[config.mk]
export PLATFORM = ihp-sg13g2
export DESIGN_NAME = hazard_stall_unit
export DESIGN_NICKNAME = d
export VERILOG_FILES = /design/src/rtl/pipeline_pkg.sv /design/src/rtl/hazard_src_match.sv /design/src/rtl/hazard_stall_unit.sv
export SDC_FILE = /design/constraint.sdc
export NUM_CORES = 1
export LEC_CHECK = 0
export ABC_AREA = 1
export ABC_CLOCK_PERIOD_IN_PS = 1800
export BUFFER_PORTS_ARGS = -buffer_cell sg13g2_buf_2
export CORE_MARGIN = 30
export CORE_UTILIZATION = 55
export DETAILED_ROUTE_END_ITERATION = 8
export PLACE_DENSITY = 0.83
export SLEW_MARGIN = 15
export SYNTH_ARGS = -nofsm -noshare
export SYNTH_HDL_FRONTEND = slang
export SYNTH_SLANG_ARGS = --single-unit
[constraint.sdc]
create_clock -name clk -period 1.8 [get_ports clk]
set_input_delay 0.18 -clock clk [delete_from_list [all_inputs] [get_ports clk]]
set_output_delay 0.18 -clock clk [all_outputs]
set_load 0.02 [all_outputs]
[src/rtl/pipeline_pkg.sv]
// Shared pipeline definitions.
// Holds the register-index width, the hardwired-zero register number and
// the hazard FSM state encoding used by the stall unit and its comparators.
package pipeline_pkg;

    localparam int unsigned REG_W = 4;
    localparam logic [REG_W-1:0] REG_ZERO = 4'b0000;

    typedef enum logic [1:0] {
        HZ_IDLE = 2'b00,
        HZ_HOLD = 2'b01
    } hazard_state_t;

endpackage

[src/rtl/hazard_src_match.sv]
// Source/destination comparator.
// Compares NUM_SRC ID-stage source register numbers against one EXE-stage
// destination and reports whether any of them depends on it.
// Ports:
//   src_i    NUM_SRC packed register numbers
//   dst_i    destination register number
//   wr_en_i  destination is actually written
//   match_o  at least one nonzero source equals the destination
module hazard_src_match
    import pipeline_pkg::*;
#(
    parameter int unsigned NUM_SRC = 6
) (
    input  logic [NUM_SRC-1:0][REG_W-1:0] src_i,
    input  logic [REG_W-1:0]              dst_i,
    input  logic                          wr_en_i,
    output logic                          match_o
);

    always_comb begin
        match_o = 1'b0;
        for (int i = 0; i < NUM_SRC; i++) begin
            // Register zero is hardwired and never carries a dependency.
            if (wr_en_i && (src_i[i] != REG_ZERO) && (src_i[i] == dst_i)) begin
                match_o = 1'b1;
            end
        end
    end

endmodule

[src/rtl/hazard_stall_unit.sv]
// Pipeline hazard and stall controller.
// Detects load-use hazards against the EXE-stage load (including the late
// second register of a load-pair), freezes the pipeline on a memory wait,
// flushes on a taken branch and counts bubble cycles.
// Ports:
//   clk, rst_n                    clock, synchronous active-low reset
//   src*_ID, store_src*_ID        ID-stage source registers
//   write_reg_EXE, write_reg2_EXE EXE-stage destinations
//   reg_write_en_EXE, mem_read_EXE, dual_load_EXE, mem_busy,
//   branch_taken_EXE, clear_stats control inputs
//   pc_en, if_id_en, id_ex_bubble, if_id_flush, id_ex_flush, mem_stall
//                                 combinational pipeline controls
//   hazard_state                  registered FSM state
//   stall_cycles                  saturating bubble-cycle counter
module hazard_stall_unit
    import pipeline_pkg::*;
#(
    parameter int unsigned NUM_SRC = 6,
    parameter int unsigned CNT_W   = 16
) (
    input  logic             clk,
    input  logic             rst_n,
    input  logic [REG_W-1:0] src1_ID,
    input  logic [REG_W-1:0] src2_ID,
    input  logic [REG_W-1:0] src3_ID,
    input  logic [REG_W-1:0] src4_ID,
    input  logic [REG_W-1:0] store_src_ID,
    input  logic [REG_W-1:0] store_src2_ID,
    input  logic [REG_W-1:0] write_reg_EXE,
    input  logic [REG_W-1:0] write_reg2_EXE,
    input  logic             reg_write_en_EXE,
    input  logic             mem_read_EXE,
    input  logic             dual_load_EXE,
    input  logic             mem_busy,
    input  logic             branch_taken_EXE,
    input  logic             clear_stats,
    output logic             pc_en,
    output logic             if_id_en,
    output logic             id_ex_bubble,
    output logic             if_id_flush,
    output logic             id_ex_flush,
    output logic             mem_stall,
    output logic [1:0]       hazard_state,
    output logic [CNT_W-1:0] stall_cycles
);

    localparam int unsigned NUM_PORTS = 6;

    hazard_state_t    state_q, state_d;
    logic [CNT_W-1:0] stall_cycles_q, stall_cycles_d;

    logic [NUM_PORTS-1:0][REG_W-1:0] port_src;
    logic [NUM_SRC-1:0][REG_W-1:0]   src_vec;
    logic                            match1, match2;
    logic                            hz1, hz2;

    assign port_src = {store_src2_ID, store_src_ID, src4_ID, src3_ID, src2_ID, src1_ID};

    // Sources beyond the physical ports read as register zero (never match).
    for (genvar g = 0; g < NUM_SRC; g++) begin : g_src
        if (g < NUM_PORTS) begin : g_port
            assign src_vec[g] = port_src[g];
        end else begin : g_zero
            assign src_vec[g] = REG_ZERO;
        end
    end

    hazard_src_match #(
        .NUM_SRC (NUM_SRC)
    ) u_match1 (
        .src_i   (src_vec),
        .dst_i   (write_reg_EXE),
        .wr_en_i (reg_write_en_EXE),
        .match_o (match1)
    );

    hazard_src_match #(
        .NUM_SRC (NUM_SRC)
    ) u_match2 (
        .src_i   (src_vec),
        .dst_i   (write_reg2_EXE),
        .wr_en_i (reg_write_en_EXE),
        .match_o (match2)
    );

    assign hz1 = mem_read_EXE & match1;
    // The second load-pair register lands a cycle late, hence the extra hold.
    assign hz2 = mem_read_EXE & dual_load_EXE & match2;

    // Pipeline controls and next state, in priority order.
    always_comb begin
        pc_en        = 1'b1;
        if_id_en     = 1'b1;
        id_ex_bubble = 1'b0;
        if_id_flush  = 1'b0;
        id_ex_flush  = 1'b0;
        mem_stall    = 1'b0;
        state_d      = state_q;

        if (!rst_n) begin
            pc_en        = 1'b0;
            if_id_en     = 1'b0;
            id_ex_bubble = 1'b1;
            state_d      = HZ_IDLE;
        end else if (mem_busy) begin
            pc_en     = 1'b0;
            if_id_en  = 1'b0;
            mem_stall = 1'b1;
        end else if (branch_taken_EXE) begin
            if_id_flush = 1'b1;
            id_ex_flush = 1'b1;
            state_d     = HZ_IDLE;
        end else if (state_q == HZ_HOLD) begin
            pc_en        = 1'b0;
            if_id_en     = 1'b0;
            id_ex_bubble = 1'b1;
            state_d      = HZ_IDLE;
        end else if (hz1 || hz2) begin
            pc_en        = 1'b0;
            if_id_en     = 1'b0;
            id_ex_bubble = 1'b1;
            state_d      = hz2 ? HZ_HOLD : HZ_IDLE;
        end else begin
            state_d = HZ_IDLE;
        end
    end

    // Saturating bubble counter; a memory wait freezes it along with the FSM.
    always_comb begin
        stall_cycles_d = stall_cycles_q;
        if (!mem_busy) begin
            if (clear_stats) begin
                stall_cycles_d = '0;
            end else if (id_ex_bubble && (stall_cycles_q != {CNT_W{1'b1}})) begin
                stall_cycles_d = stall_cycles_q + CNT_W'(1);
            end
        end
    end

    always_ff @(posedge clk) begin
        if (!rst_n) begin
            state_q        <= HZ_IDLE;
            stall_cycles_q <= '0;
        end else begin
            state_q        <= state_d;
            stall_cycles_q <= stall_cycles_d;
        end
    end

    assign hazard_state = state_q;
    assign stall_cycles = stall_cycles_q;

endmodule
* Word-level counts from Yosys, hierarchy flattened
Cells that the tools add are included.
** Word-level totals
- Flip-flop bits (word level) :: 18
- Bits of input ports :: 40
- Output and inout bits :: 24
- Logic and storage cells :: 82
** Cells by class
- Add/subtract/negate cells :: 1
- Equal/unequal tests :: 14
- Muxes and demuxes :: 33
- Bitwise logic cells :: 4
- Reductions and logical operators :: 28
** Operators with widths (count)
- 4-bit == test :: 12
- 16-bit 2-to-1 mux :: 2
- 1-bit 2-to-1 mux :: 31
- 4-bit nonzero test :: 6
- 1-bit logical AND :: 19
- 16-bit by 1-bit adder with 16-bit output (second input constant) :: 1
- 16-bit != test (second input constant) :: 1
- 1-bit AND :: 3
- 2-bit by 1-bit == test with 1-bit output (second input constant) :: 1
- 2-bit AND reduction :: 1
- 2-bit nonzero test :: 1
- 1-bit logical OR :: 1
- 1-bit inverter :: 1

* Longest topological paths before layout
Gate-level depths: netlist of the first run.
- Depth in word-level cells :: 19
- Mapped depth :: 19

* Cells and area by module
From an unflattened synthesis of the first run, not the netlist that was laid out.
** Second synthesis, totals
- Cells, all modules :: 338
- Area total of the unflattened synthesis :: 3815.7 µm²
** By module, submodules not included
- hazard_stall_unit :: times used 1, cells each 166, area an instance 2081.1 µm²
- hazard_src_match :: times used 2, cells each 86, area an instance 867.3 µm²

* Worst setup path before layout of the first run
Ideal clock, no wire load.
- Path kind :: register -> register
- From :: register stall_cycles_q[1], in the netlist stall_cycles[1]
- To :: register stall_cycles_q[0], in the netlist stall_cycles[0]
- Setup time :: 0.118 ns
- Data arrival time :: 1.584 ns
- Data required time :: 1.682 ns
- Path slack :: 0.098 ns
- Cell stages (with the launch flop) :: 17
- Path buffers :: 1
- Period minus slack after synthesis :: 1.702 ns
- Cell sequence :: dfrbpq_1 > nand2_2 > nor3_2 > nand2_2 > nor2_2 > nand2_2 > nor3_2 > nand4_1 > nor3_2 > nand3_1 > nand2_1 > nand2_2 > nand2_2 > inv_2 > buf_8 > nor2_2 > nor2_1
** Between the ends
- Cells in the longest elaborated chain, start to end :: 4
** Ends and longest elaborated chain
- start: declaration :: RTL line hazard_stall_unit.sv:50 : logic [CNT_W-1:0] stall_cycles_q, stall_cycles_d;
- start signal: assignment :: RTL line hazard_stall_unit.sv:146 : stall_cycles_q <= stall_cycles_d;
- 16-bit != test :: RTL line hazard_stall_unit.sv:134 : end else if (id_ex_bubble && (stall_cycles_q != {CNT_W{1'b1}})) begin
- 1-bit logical AND :: RTL line hazard_stall_unit.sv:134
- 2-bit nonzero test (no source line)
- 2-bit AND reduction (no source line)
No other way between the ends.
A chain may end at the register's enable or synchronous reset.

* Worst setup path after layout of the first run
- From :: register stall_cycles_q[0], in the netlist stall_cycles[0]
- To :: register stall_cycles_q[11], in the netlist stall_cycles[11]
** Between the ends
- Cells in the longest elaborated chain, start to end :: 4
- Elaborated cells between the ends (all ways) :: 7
- Those cells by class :: 1 x add/sub; 1 x eq/ne; 2 x mux; 3 x reduce/logical
** Ends and longest elaborated chain
- parallel branches: the longest is 4 deep, another holds 16-bit by 1-bit adder with 16-bit output
Several ways; the timed one is not identified. The select of a mux whose other input is x is not followed.

==> impl_metrics.tcl, run 1 <==
set metrics [dict create \
    worstHoldPathCells 3 \
    p_int_uw 754.8 \
    ff2ff_path_depth 15 \
    cts.sinks 17 \
    power_frac_seq_pct 54.4 \
    ys_ff_latch 17 \
    rr_startpoint "stall_cycles[0]$_SDFFE_PN0P_" \
    syn_area_mm2 0.003433 \
    grt_use_metal4_pct 0 \
    hold_viol_final 0 \
    antenna_found_initial 0 \
    p_per_area_mw_per_mm2 236.4 \
    regArea_um2 838.3 \
    fin_setup_tns_ps 0 \
    clockRootBuffer "buf_4" \
    gp_congestion 0.5464 \
    top_usage_layer "Metal2" \
    synthToLayoutAreaGrowth_pct 23.57 \
    critPathLaunch "stall_cycles[0]$_SDFFE_PN0P_" \
    regToRegSetupSlack_ps 80 \
    die-area_mm2 0.01932 \
    maxCapViolations 0 \
    critPathMaxFanout 6 \
    drive_above_1_share_pct 24.17 \
    fin_skew_ps 3.368 \
    setup_viol 0 \
    dr.pass1.iters 4 \
    die_h_um 139.0 \
    n_fill_cell 311 \
    diodes 0 \
    power_uw 1003 \
    metal3_usage_pct 8.610 \
    use_metal2_pct 15.22 \
    slowest_delay_ps 200 \
    ys.warnings.count 1 \
    hp-class "in -> reg" \
    p_switching_uw 247.8 \
    required_ps 1860 \
    endpoint "stall_cycles[11]$_SDFFE_PN0P_" \
    synth_cell_types 24 \
    status "complete, no violations" \
    wl_per_cell_um 21.18 \
    clkTransAtPathRegs_ps 40 \
    vias_per_cell 5.168 \
    slowest_stage "dfrbpq_2" \
    die_w_um 139.0 \
    clockBufferDepth 2 \
    p_clk_share_pct 19.5 \
    htreeDepth 2 \
    cts-hold-fix-buffers 0 \
    netlist.area_leader.share_pct 24.26 \
    tightestPinTransition_ps 166.8 \
    p_leak_uw 0.1280 \
    cts_tree "done" \
    overflow 0 \
    fmax_mhz 582.4 \
    clk_latency_ps 190 \
    via_count 2031 \
    synthTopCellsByArea "dfrbpq_1 (24%), xnor2_1 (16%), nand2_1 (14%)" \
    combPwrFrac_pct 26.1 \
    grt_usage_pct 5.773 \
    nWellTaps 0 \
    drc 0 \
    drt-initial-drc-count 93 \
    multi_input_area_mm2 0.002292 \
    fin_crit_sh_pct 95.39 \
    drv_fanout 0 \
    path_class "reg -> reg" \
    core_area_mm2 0.005951 \
    synth_cells 303 \
    slew_viol_final 0 \
    synth_top_flop_cell "dfrbpq_1" \
    grt_pass1_wl_mm 12.79 \
    ant_nets 0 \
    grt_max_degree 9 \
    final_common_cell "nand2_1" \
    port_buffers 62 \
    cp-start-kind "flip-flop" \
    vdd_drop_max_uv 2407 \
    start_util_pct 57.68 \
    cts-buffers-inserted 5 \
    dp_hpwl_mm 6.944 \
    io_pins 64 \
    crit_arrival_ps 1780 \
    synth_top_area_cell "dfrbpq_1" \
    timing.critical_path.mode_cell "nand2_2" \
    fin_nets 432 \
    drt-total-wl_mm 8.324 \
    swShare_pct 24.71 \
    avgSynthCellArea_um2 11.33 \
    std_cell_rows 20 \
    endpoint_kind "flip-flop" \
    post-route-min-period_ps 1717 \
    grt_pass1_vias 1973 \
    most-common-layout-cells "nand2_1 (67), buf_2 (63), nor2_1 (44), xnor2_1 (38), inv_1 (29)" \
    worstPathCellList "nand2_2 -> nor3_2 -> nand2_2 -> nor2_2 -> nand2_2 -> nor3_2 -> nand4_1 -> nor3_2 -> nand3_1 -> nand2_1 -> nand2_2 -> buf_1 -> nand3_1 -> nand2_1 -> nor2_1" \
    r2r_end "stall_cycles[11]$_SDFFE_PN0P_" \
    max-slew-margin-rel_pct 93.35 \
    yosysSeqAreaShare_pct 24.26 \
]
worst min-delay path by stage:
stage | startpoint | slack [ps] | end
floorplan | branch_taken_EXE | 310 | hazard_state[0]$_SDFFE_PN0N_
global placement | stall_cycles[15]$_SDFFE_PN0P_ | 300 | stall_cycles[15]$_SDFFE_PN0P_
detailed placement | stall_cycles[15]$_SDFFE_PN0P_ | 300 | stall_cycles[15]$_SDFFE_PN0P_
CTS | rst_n | 180 | stall_cycles[15]$_SDFFE_PN0P_
global route | rst_n | 190 | stall_cycles[15]$_SDFFE_PN0P_
finish | rst_n | 190 | stall_cycles[15]$_SDFFE_PN0P_
repair_timing:
item / CTS / global route
pin swaps: 0 / 5
setup buffers: 3 / 9
resized for setup: 1 / 8
setup endpoints to repair: 3 / 13
metal layers:
layer,vias to the layer above,part of all wire [%],routed length (um)
Metal5,-,0,0
Metal1,1103,-,-
Metal3,57,41,3419
Metal4,0,2.9,242
Metal2,871,56,4661
synth_stat cells, types with 2 or more instances:
master and n:
a21oi_1 11, and2_1 2, buf_1 15, dfrbpq_1 17, inv_1 27, nand2_1 67
nand2_2 5, nand2b_1 6, nand3_1 28, nor2_1 46, nor2_2 11, nor3_1 6
nor3_2 3, nor4_1 2, o21ai_1 2, xnor2_1 38, xor2_1 10
cell type report:
cell class	instances	share of cell area [%]
inverters	28	3.764
clock inverters	3	0.3849
tie cells	18	3.080
clock buffers	5	1.711
flip-flops and latches	17	19.76
repair buffers	83	17.28
multi-input cells	239	54.02
power groups by stage:
| stage | registers [uW] | clock network [uW] | logic [uW] |
|---|---|---|---|
| final | 546 | 196 | 261 |
| after global routing | 547 | 220 | 289 |
| after CTS | 545 | 204 | 253 |
| after detailed placement | 550 | 0 | 251 |
| after global placement | 550 | 0 | 245 |
| after floorplan | 558 | 0 | 156 |
sequential cells by signal, summed over array words and instances (netlist names):
register,cells
stall_cycles,16
hazard_state,1
cell families (layout without fill, tap and decap cells):
group	after synthesis	in the layout	share of synthesized area [%]
compound gates	14	14	3.805
xor+xnor	48	48	20.30
buf+inv	45	119	8.774
flops	17	17	24.26
other cells	2	18	0.4228
simple gates	177	177	42.44
through the flow:
step	setup slack [ps]	cell area (um2)	utilization, %	hold WS (ps)	instances
2_1_floorplan	98.32	3549	-	312.5	319
3_5_place_dp	2.020	4044	67.96	302.3	374
4_1_cts	40.07	4157	69.85	180.8	385
6_report	82.93	4242	71.28	189.4	393
3_3_place_gp	73.75	4044	67.96	300.3	374
5_1_grt	-23.43	4242	71.28	186.2	393
worst max-delay path: cells and delay by family (launching register included):
kind	cells	cell delay [ps]
buf+inv	1	130
flops	1	200
simple gates	14	1260
(Power assumes the default switching activity.)
==> run 2: changes to the inputs <==
- MAX_ROUTING_LAYER: not set -> Metal4
==> run 2 against run 1 <==
  * Global-route usage rose by 2.2 points
  * Combinational power barely moved
  * Total power fell by 0.19%
  * Sequential share of layout area barely moved
==> impl_metrics.tcl, run 2 (synthesis results as in run 1) <==
set metrics [dict create \
    status "complete, no violations" \
    cts_tree "done" \
    nWellTaps 0 \
    die_h_um 139.0 \
    cts-buffers-inserted 5 \
    drt-total-wl_mm 8.317 \
    clk_latency_ps 180 \
    placed_area_mm2 0.004044 \
    grt_pass1_wl_mm 12.81 \
    cp-start-kind "flip-flop" \
    drt-initial-drc-count 91 \
    grt_usage_pct 7.994 \
    path_class "reg -> reg" \
    endpoint_kind "flip-flop" \
    dr_wl_metal3_mm 3.444 \
    design_area_mm2 0.004244 \
    slowest_stage "dfrbpq_2" \
    synthToLayoutAreaGrowth_pct 23.63 \
    port_buffers 62 \
    grt_pass1_vias 1986 \
    antenna_found_initial 0 \
    htreeDepth 2 \
    fin_skew_ps 3.408 \
    critPathMaxFanout 8 \
    grt_max_degree 9 \
    hold_slack_ps 194.1 \
    dp_hpwl_mm 6.944 \
    worstPathCellList "nand2_2 -> nor3_2 -> nand2_2 -> nor2_2 -> nand2_2 -> nor3_2 -> nand4_1 -> nor3_2 -> nand3_1 -> nand2_1 -> nand2_2 -> nand2_2 -> inv_4 -> buf_8 -> nor2_1 -> nor2_1" \
    std_cell_rows 20 \
    p_per_area_mw_per_mm2 235.8 \
    dr.pass1.iters 4 \
    overflow 0 \
    slew_viol_final 0 \
    tightestPinTransition_ps 182.5 \
    die_w_um 139.0 \
    p_leak_uw 0.1280 \
    via_count 2036 \
    ant_nets 0 \
    drive_above_1_share_pct 24.43 \
    cts.sinks 17 \
    wl_metal4_um 490 \
    most-common-layout-cells "nand2_1 (67), buf_2 (64), nor2_1 (44), xnor2_1 (38), inv_1 (29)" \
    fin_nets 432 \
    start_util_pct 57.68 \
    max-slew-margin-rel_pct 92.72 \
    core_area_mm2 0.005951 \
    required_ps 1870 \
    wl_per_cell_um 21.16 \
    metal2Wirelength_mm 4.382 \
    post-route-min-period_ps 1717 \
    pre_cts_ws_ps 2.020 \
    final_common_cell "nand2_1" \
    timing.critical_path.mode_cell "nand2_2" \
    hp-class "in -> reg" \
    vdd_drop_max_uv 2401 \
    fin_util_pct 71.31 \
    slowest_delay_ps 200 \
    clockRootBuffer "buf_4" \
    drc 0 \
    hold_viol_final 0 \
    diodes 0 \
    maxCapViolations 0 \
    setup_viol 0 \
    vias_per_cell 5.181 \
    setup_slack_ps 82.71 \
    crit_arrival_ps 1790 \
    gp_congestion 0.6878 \
    clockBufferDepth 2 \
    clkTransAtPathRegs_ps 40 \
    fin_crit_sh_pct 95.41 \
    fmax_mhz 582.3 \
    die-area_mm2 0.01932 \
    drv_fanout 0 \
    largest_reg_flops 16 \
    io_pins 64 \
    n_fill_cell 310 \
]
-- run 2: changes by cell type in the layout (fill, tap and decap cells not counted) --
cell / previous run / this run
buf_1: 19 / 18
buf_2: 63 / 64
-- run 2: worst paths after layout --
| check | slack, ps | to | cells after the start | start |
|---|---|---|---|---|
| worst max-delay path | 80 | stall_cycles[6]$_SDFFE_PN0P_ | 16 | stall_cycles[0]$_SDFFE_PN0P_ |
| worst min-delay path | 190 | stall_cycles[15]$_SDFFE_PN0P_ | 3 | rst_n |
| worst max register to register | 80 | stall_cycles[6]$_SDFFE_PN0P_ | 16 | stall_cycles[0]$_SDFFE_PN0P_ |
| worst min register to register | 310 | stall_cycles[3]$_SDFFE_PN0P_ | 2 | stall_cycles[3]$_SDFFE_PN0P_ |
-- run 2: critical path: cells and delay by family, from the launching register on --
kind	cells	cell delay, ps
buffers and inverters	2	140
AND/OR/NAND/NOR	14	1240
flip-flops	1	200
-- run 2: timing repair --
item                       in CTS  in global routing
hold buffers                    0                  0
setup buffers                   3                  9
gates resized for setup         1                  9
pin swaps                       0                  5
setup endpoints to repair       3                 13
-- run 2: metal layers --
metal   global-route usage [%]  share of wire [%]  vias up
Metal1                       -                  -     1102
Metal2                   15.20                 53      850
Metal3                   8.610                 41       84
Metal4                       0                5.9        0
Metal5                       -                  0        -
-- run 2: layout make-up --
cell class / count / area, um2 / area share [%]
timing repair buffer: 83 / 734.8 / 17.32
clock inverter: 3 / 16.33 / 0.3848
multi-input combinational: 239 / 2292 / 54.00
tie: 18 / 130.6 / 3.078
inverter: 28 / 159.7 / 3.762
clock buffer: 5 / 72.58 / 1.710
sequential: 17 / 838.3 / 19.75
-- run 2: metrics by stage --
step | std cells | TNS [ps] | power, uW
2_1_floorplan | 319 | 0 | 713.5
3_3_place_gp | 374 | 0 | 794.7
3_5_place_dp | 374 | 0 | 801.8
4_1_cts | 385 | 0 | 1002
5_1_grt | 393 | -52.21 | 1056
6_report | 393 | 0 | 1001
-- run 2: where the power goes --
group / internal, uW / total [uW] / switching (uW)
sequential: 534 / 546 / 12.0
combinational: 114 / 261 / 147
clock: 107 / 194 / 87.2
==> run 3: changes to the inputs <==
- ABC_AREA: 1 -> not set
- CORE_UTILIZATION: 55 -> 54
- PLACE_DENSITY: 0.83 -> 0.82
==> run 3 against run 2 <==
  * Cell area fell by 4.1%
  * Register-to-register slack improved by 97 ps
  * Setup slack improved by 97 ps
  * Synthesized cell count fell by 15%
  * Combinational power fell by 23%
  * Worst hold slack improved by 52 ps
  * Utilization fell by 2.5 points
  * Cell count fell by 14%
  * Non-clock buffer count fell by 9
  * Critical path depth fell by 8
  * Critical path type unchanged
==> impl_metrics.tcl, run 3 <==
set metrics [dict create \
    status "complete, no violations" \
    synthTopCellsByArea "dfrbpq_1 (25%), xor2_1 (21%), nor4_1 (6.5%)" \
    regToRegSetupSlack_ps 180 \
    die-area_mm2 0.01927 \
    overflow 0 \
    cts-buffers-inserted 5 \
    clkTransAtPathRegs_ps 40 \
    grt_pass1_vias 2037 \
    core_area_mm2 0.005915 \
    clk_latency_ps 190 \
    drt-initial-drc-count 128 \
    clockBufferDepth 2 \
    ctsResizeCount 0 \
    tightestPinTransition_ps 304.3 \
    n_fill_cell 311 \
    combPwrFrac_pct 22.0 \
    dp_hpwl_mm 7.207 \
    critPathMaxFanout 6 \
    ff2ff_path_depth 8 \
    path_class "reg -> reg" \
    fin_setup_tns_ps 0 \
    port_buffers 62 \
    drv_fanout 0 \
    cts_tree "done" \
    ant_nets 0 \
    synthToLayoutAreaGrowth_pct 21.36 \
    grt_pass1_wl_mm 13.37 \
    most-common-layout-cells "buf_2 (63), xor2_1 (48), a21oi_1 (21), nor4_1 (20)" \
    regArea_um2 832.8 \
    synth_cells 258 \
    wl_per_cell_um 25.68 \
    pre_cts_ws_ps 117.4 \
    cp-start-kind "flip-flop" \
    yosys.cell_count.top_type "xor2_1" \
    max-slew-margin-rel_pct 87.87 \
    post_cts.repair.setup_buffers 0 \
    required_ps 1860 \
    largest_reg_flops 16 \
    fin_crit_sh_pct 90.01 \
    die_w_um 138.8 \
    avgSynthCellArea_um2 13.00 \
    cts.sinks 17 \
    worstHoldStart "rst_n" \
    drt-total-wl_mm 8.681 \
    drc 0 \
    vdd_drop_max_uv 2469 \
    power_uw 917.7 \
    nWellTaps 0 \
    grt_usage_pct 8.405 \
    p_per_area_mw_per_mm2 225.4 \
    htreeDepth 2 \
    post-route-min-period_ps 1620 \
    p_clk_share_pct 22.1 \
    synth_cell_types 28 \
    p_leak_uw 0.1338 \
    hold_viol_final 0 \
    start_util_pct 56.72 \
    synth_top_flop_cell "dfrbpq_1" \
    clockRootBuffer "buf_4" \
    rsz0062_at_grt "no" \
    dr.pass1.iters 4 \
    endpoint "stall_cycles[2]$_SDFFE_PN0P_" \
    diodes 0 \
    swShare_pct 22.90 \
    crit_arrival_ps 1680 \
    fin_nets 377 \
    io_pins 64 \
    setup_viol 0 \
    rr_startpoint "stall_cycles[3]$_SDFFE_PN0P_" \
    vias_per_cell 5.876 \
    final_common_cell "buf_2" \
    drive_above_1_share_pct 21.30 \
    antenna_found_initial 0 \
    hp-class "in -> reg" \
    die_h_um 138.8 \
    p_int_uw 707.4 \
    fmax_mhz 617.2 \
    grt_max_degree 9 \
    endpoint_kind "flip-flop" \
    syn_area_mm2 0.003355 \
    std_cell_rows 20 \
    ys_ff_latch 17 \
    fin_skew_ps 5.723 \
    via_count 1986 \
    synth_top_area_cell "dfrbpq_1" \
    netlist.area_leader.share_pct 24.83 \
    slew_viol_final 0 \
    setup_slack_ps 179.8 \
    cts-hold-fix-buffers 0 \
    gp_congestion 0.6605 \
    yosysSeqAreaShare_pct 24.83 \
    p_switching_uw 210.1 \
    ys.warnings.count 1 \
    maxCapViolations 0 \
    netlist_top_cells_count "xor2_1 (48), a21oi_1 (21), nor4_1 (20)" \
    multi_input_area_mm2 0.002308 \
    power_frac_seq_pct 55.9 \
    critPathLaunch "stall_cycles[3]$_SDFFE_PN0P_" \
    r2r_end "stall_cycles[2]$_SDFFE_PN0P_" \
]
[run 3: cell count changes after synthesis, moves of 16 or more]
cell and change:
nor2_1 -29, nor4_1 +18, inv_1 -16, xnor2_1 -38, nand2_1 -50, xor2_1 +38
nand3_1 -19
[run 3: worst min path at each step]
stage	to	slack, ps	cells after the start
5_1_grt	stall_cycles[14]$_SDFFE_PN0P_	250	3
4_1_cts	stall_cycles[14]$_SDFFE_PN0P_	240	3
2_1_floorplan	stall_cycles[15]$_SDFFE_PN0P_	340	2
3_5_place_dp	stall_cycles[15]$_SDFFE_PN0P_	310	2
3_3_place_gp	stall_cycles[15]$_SDFFE_PN0P_	300	2
6_report	stall_cycles[14]$_SDFFE_PN0P_	250	3
[run 3: kinds of logic after synthesis]
logic type	Yosys count	synth area share [%]
multiplexers	9	4.868
other	2	0.4327
AO/OA/AOI/OAI	46	13.78
XOR/XNOR	48	20.77
buffers and inverters	29	5.950
flip-flops	17	24.83
AND/OR/NAND/NOR	107	29.37
[run 3: cell type report]
cell class	instances	share of cell area, %
multi-input combinational	210	56.68
sequential	17	20.45
timing repair buffer	74	16.00
tie	18	3.209
clock buffer	5	1.783
inverter	11	1.471
clock inverter	3	0.4011
[run 3: metal layers]
layer	wire length (um)	track usage (%)
Metal2	4675	15.52
Metal4	312	0
Metal3	3693	9.407
Metal5	0	-
[run 3: stage by stage]
stage          cells  cell area, um2  util (%)  hold WS (ps)
2_1_floorplan    274            3471         -         338.2
3_3_place_gp     330            3983     67.33         302.9
3_5_place_dp     330            3983     67.33         307.1
4_1_cts          338            4072     68.83         239.2
5_1_grt          338            4072     68.83         253.9
6_report         338            4072     68.83         246.1
[run 3: critical path: stages (launching register included)]
cell	delay (ps)
dfrbpq_1	230
nand4_1	170
or4_1	240
nor3_2	140
nor2_1	70
a21oi_2	140
and2_1	220
mux2_1	200
a21oi_1	80
[run 3: power by group through the flow]
stage / Combinational (uW) / Clock (uW) / Sequential, uW
finish: 202 / 203 / 513
global route: 218 / 225 / 512
CTS: 199 / 207 / 513
detailed placement: 198 / 0 / 519
global placement: 194 / 0 / 519
floorplan: 125 / 0 / 521
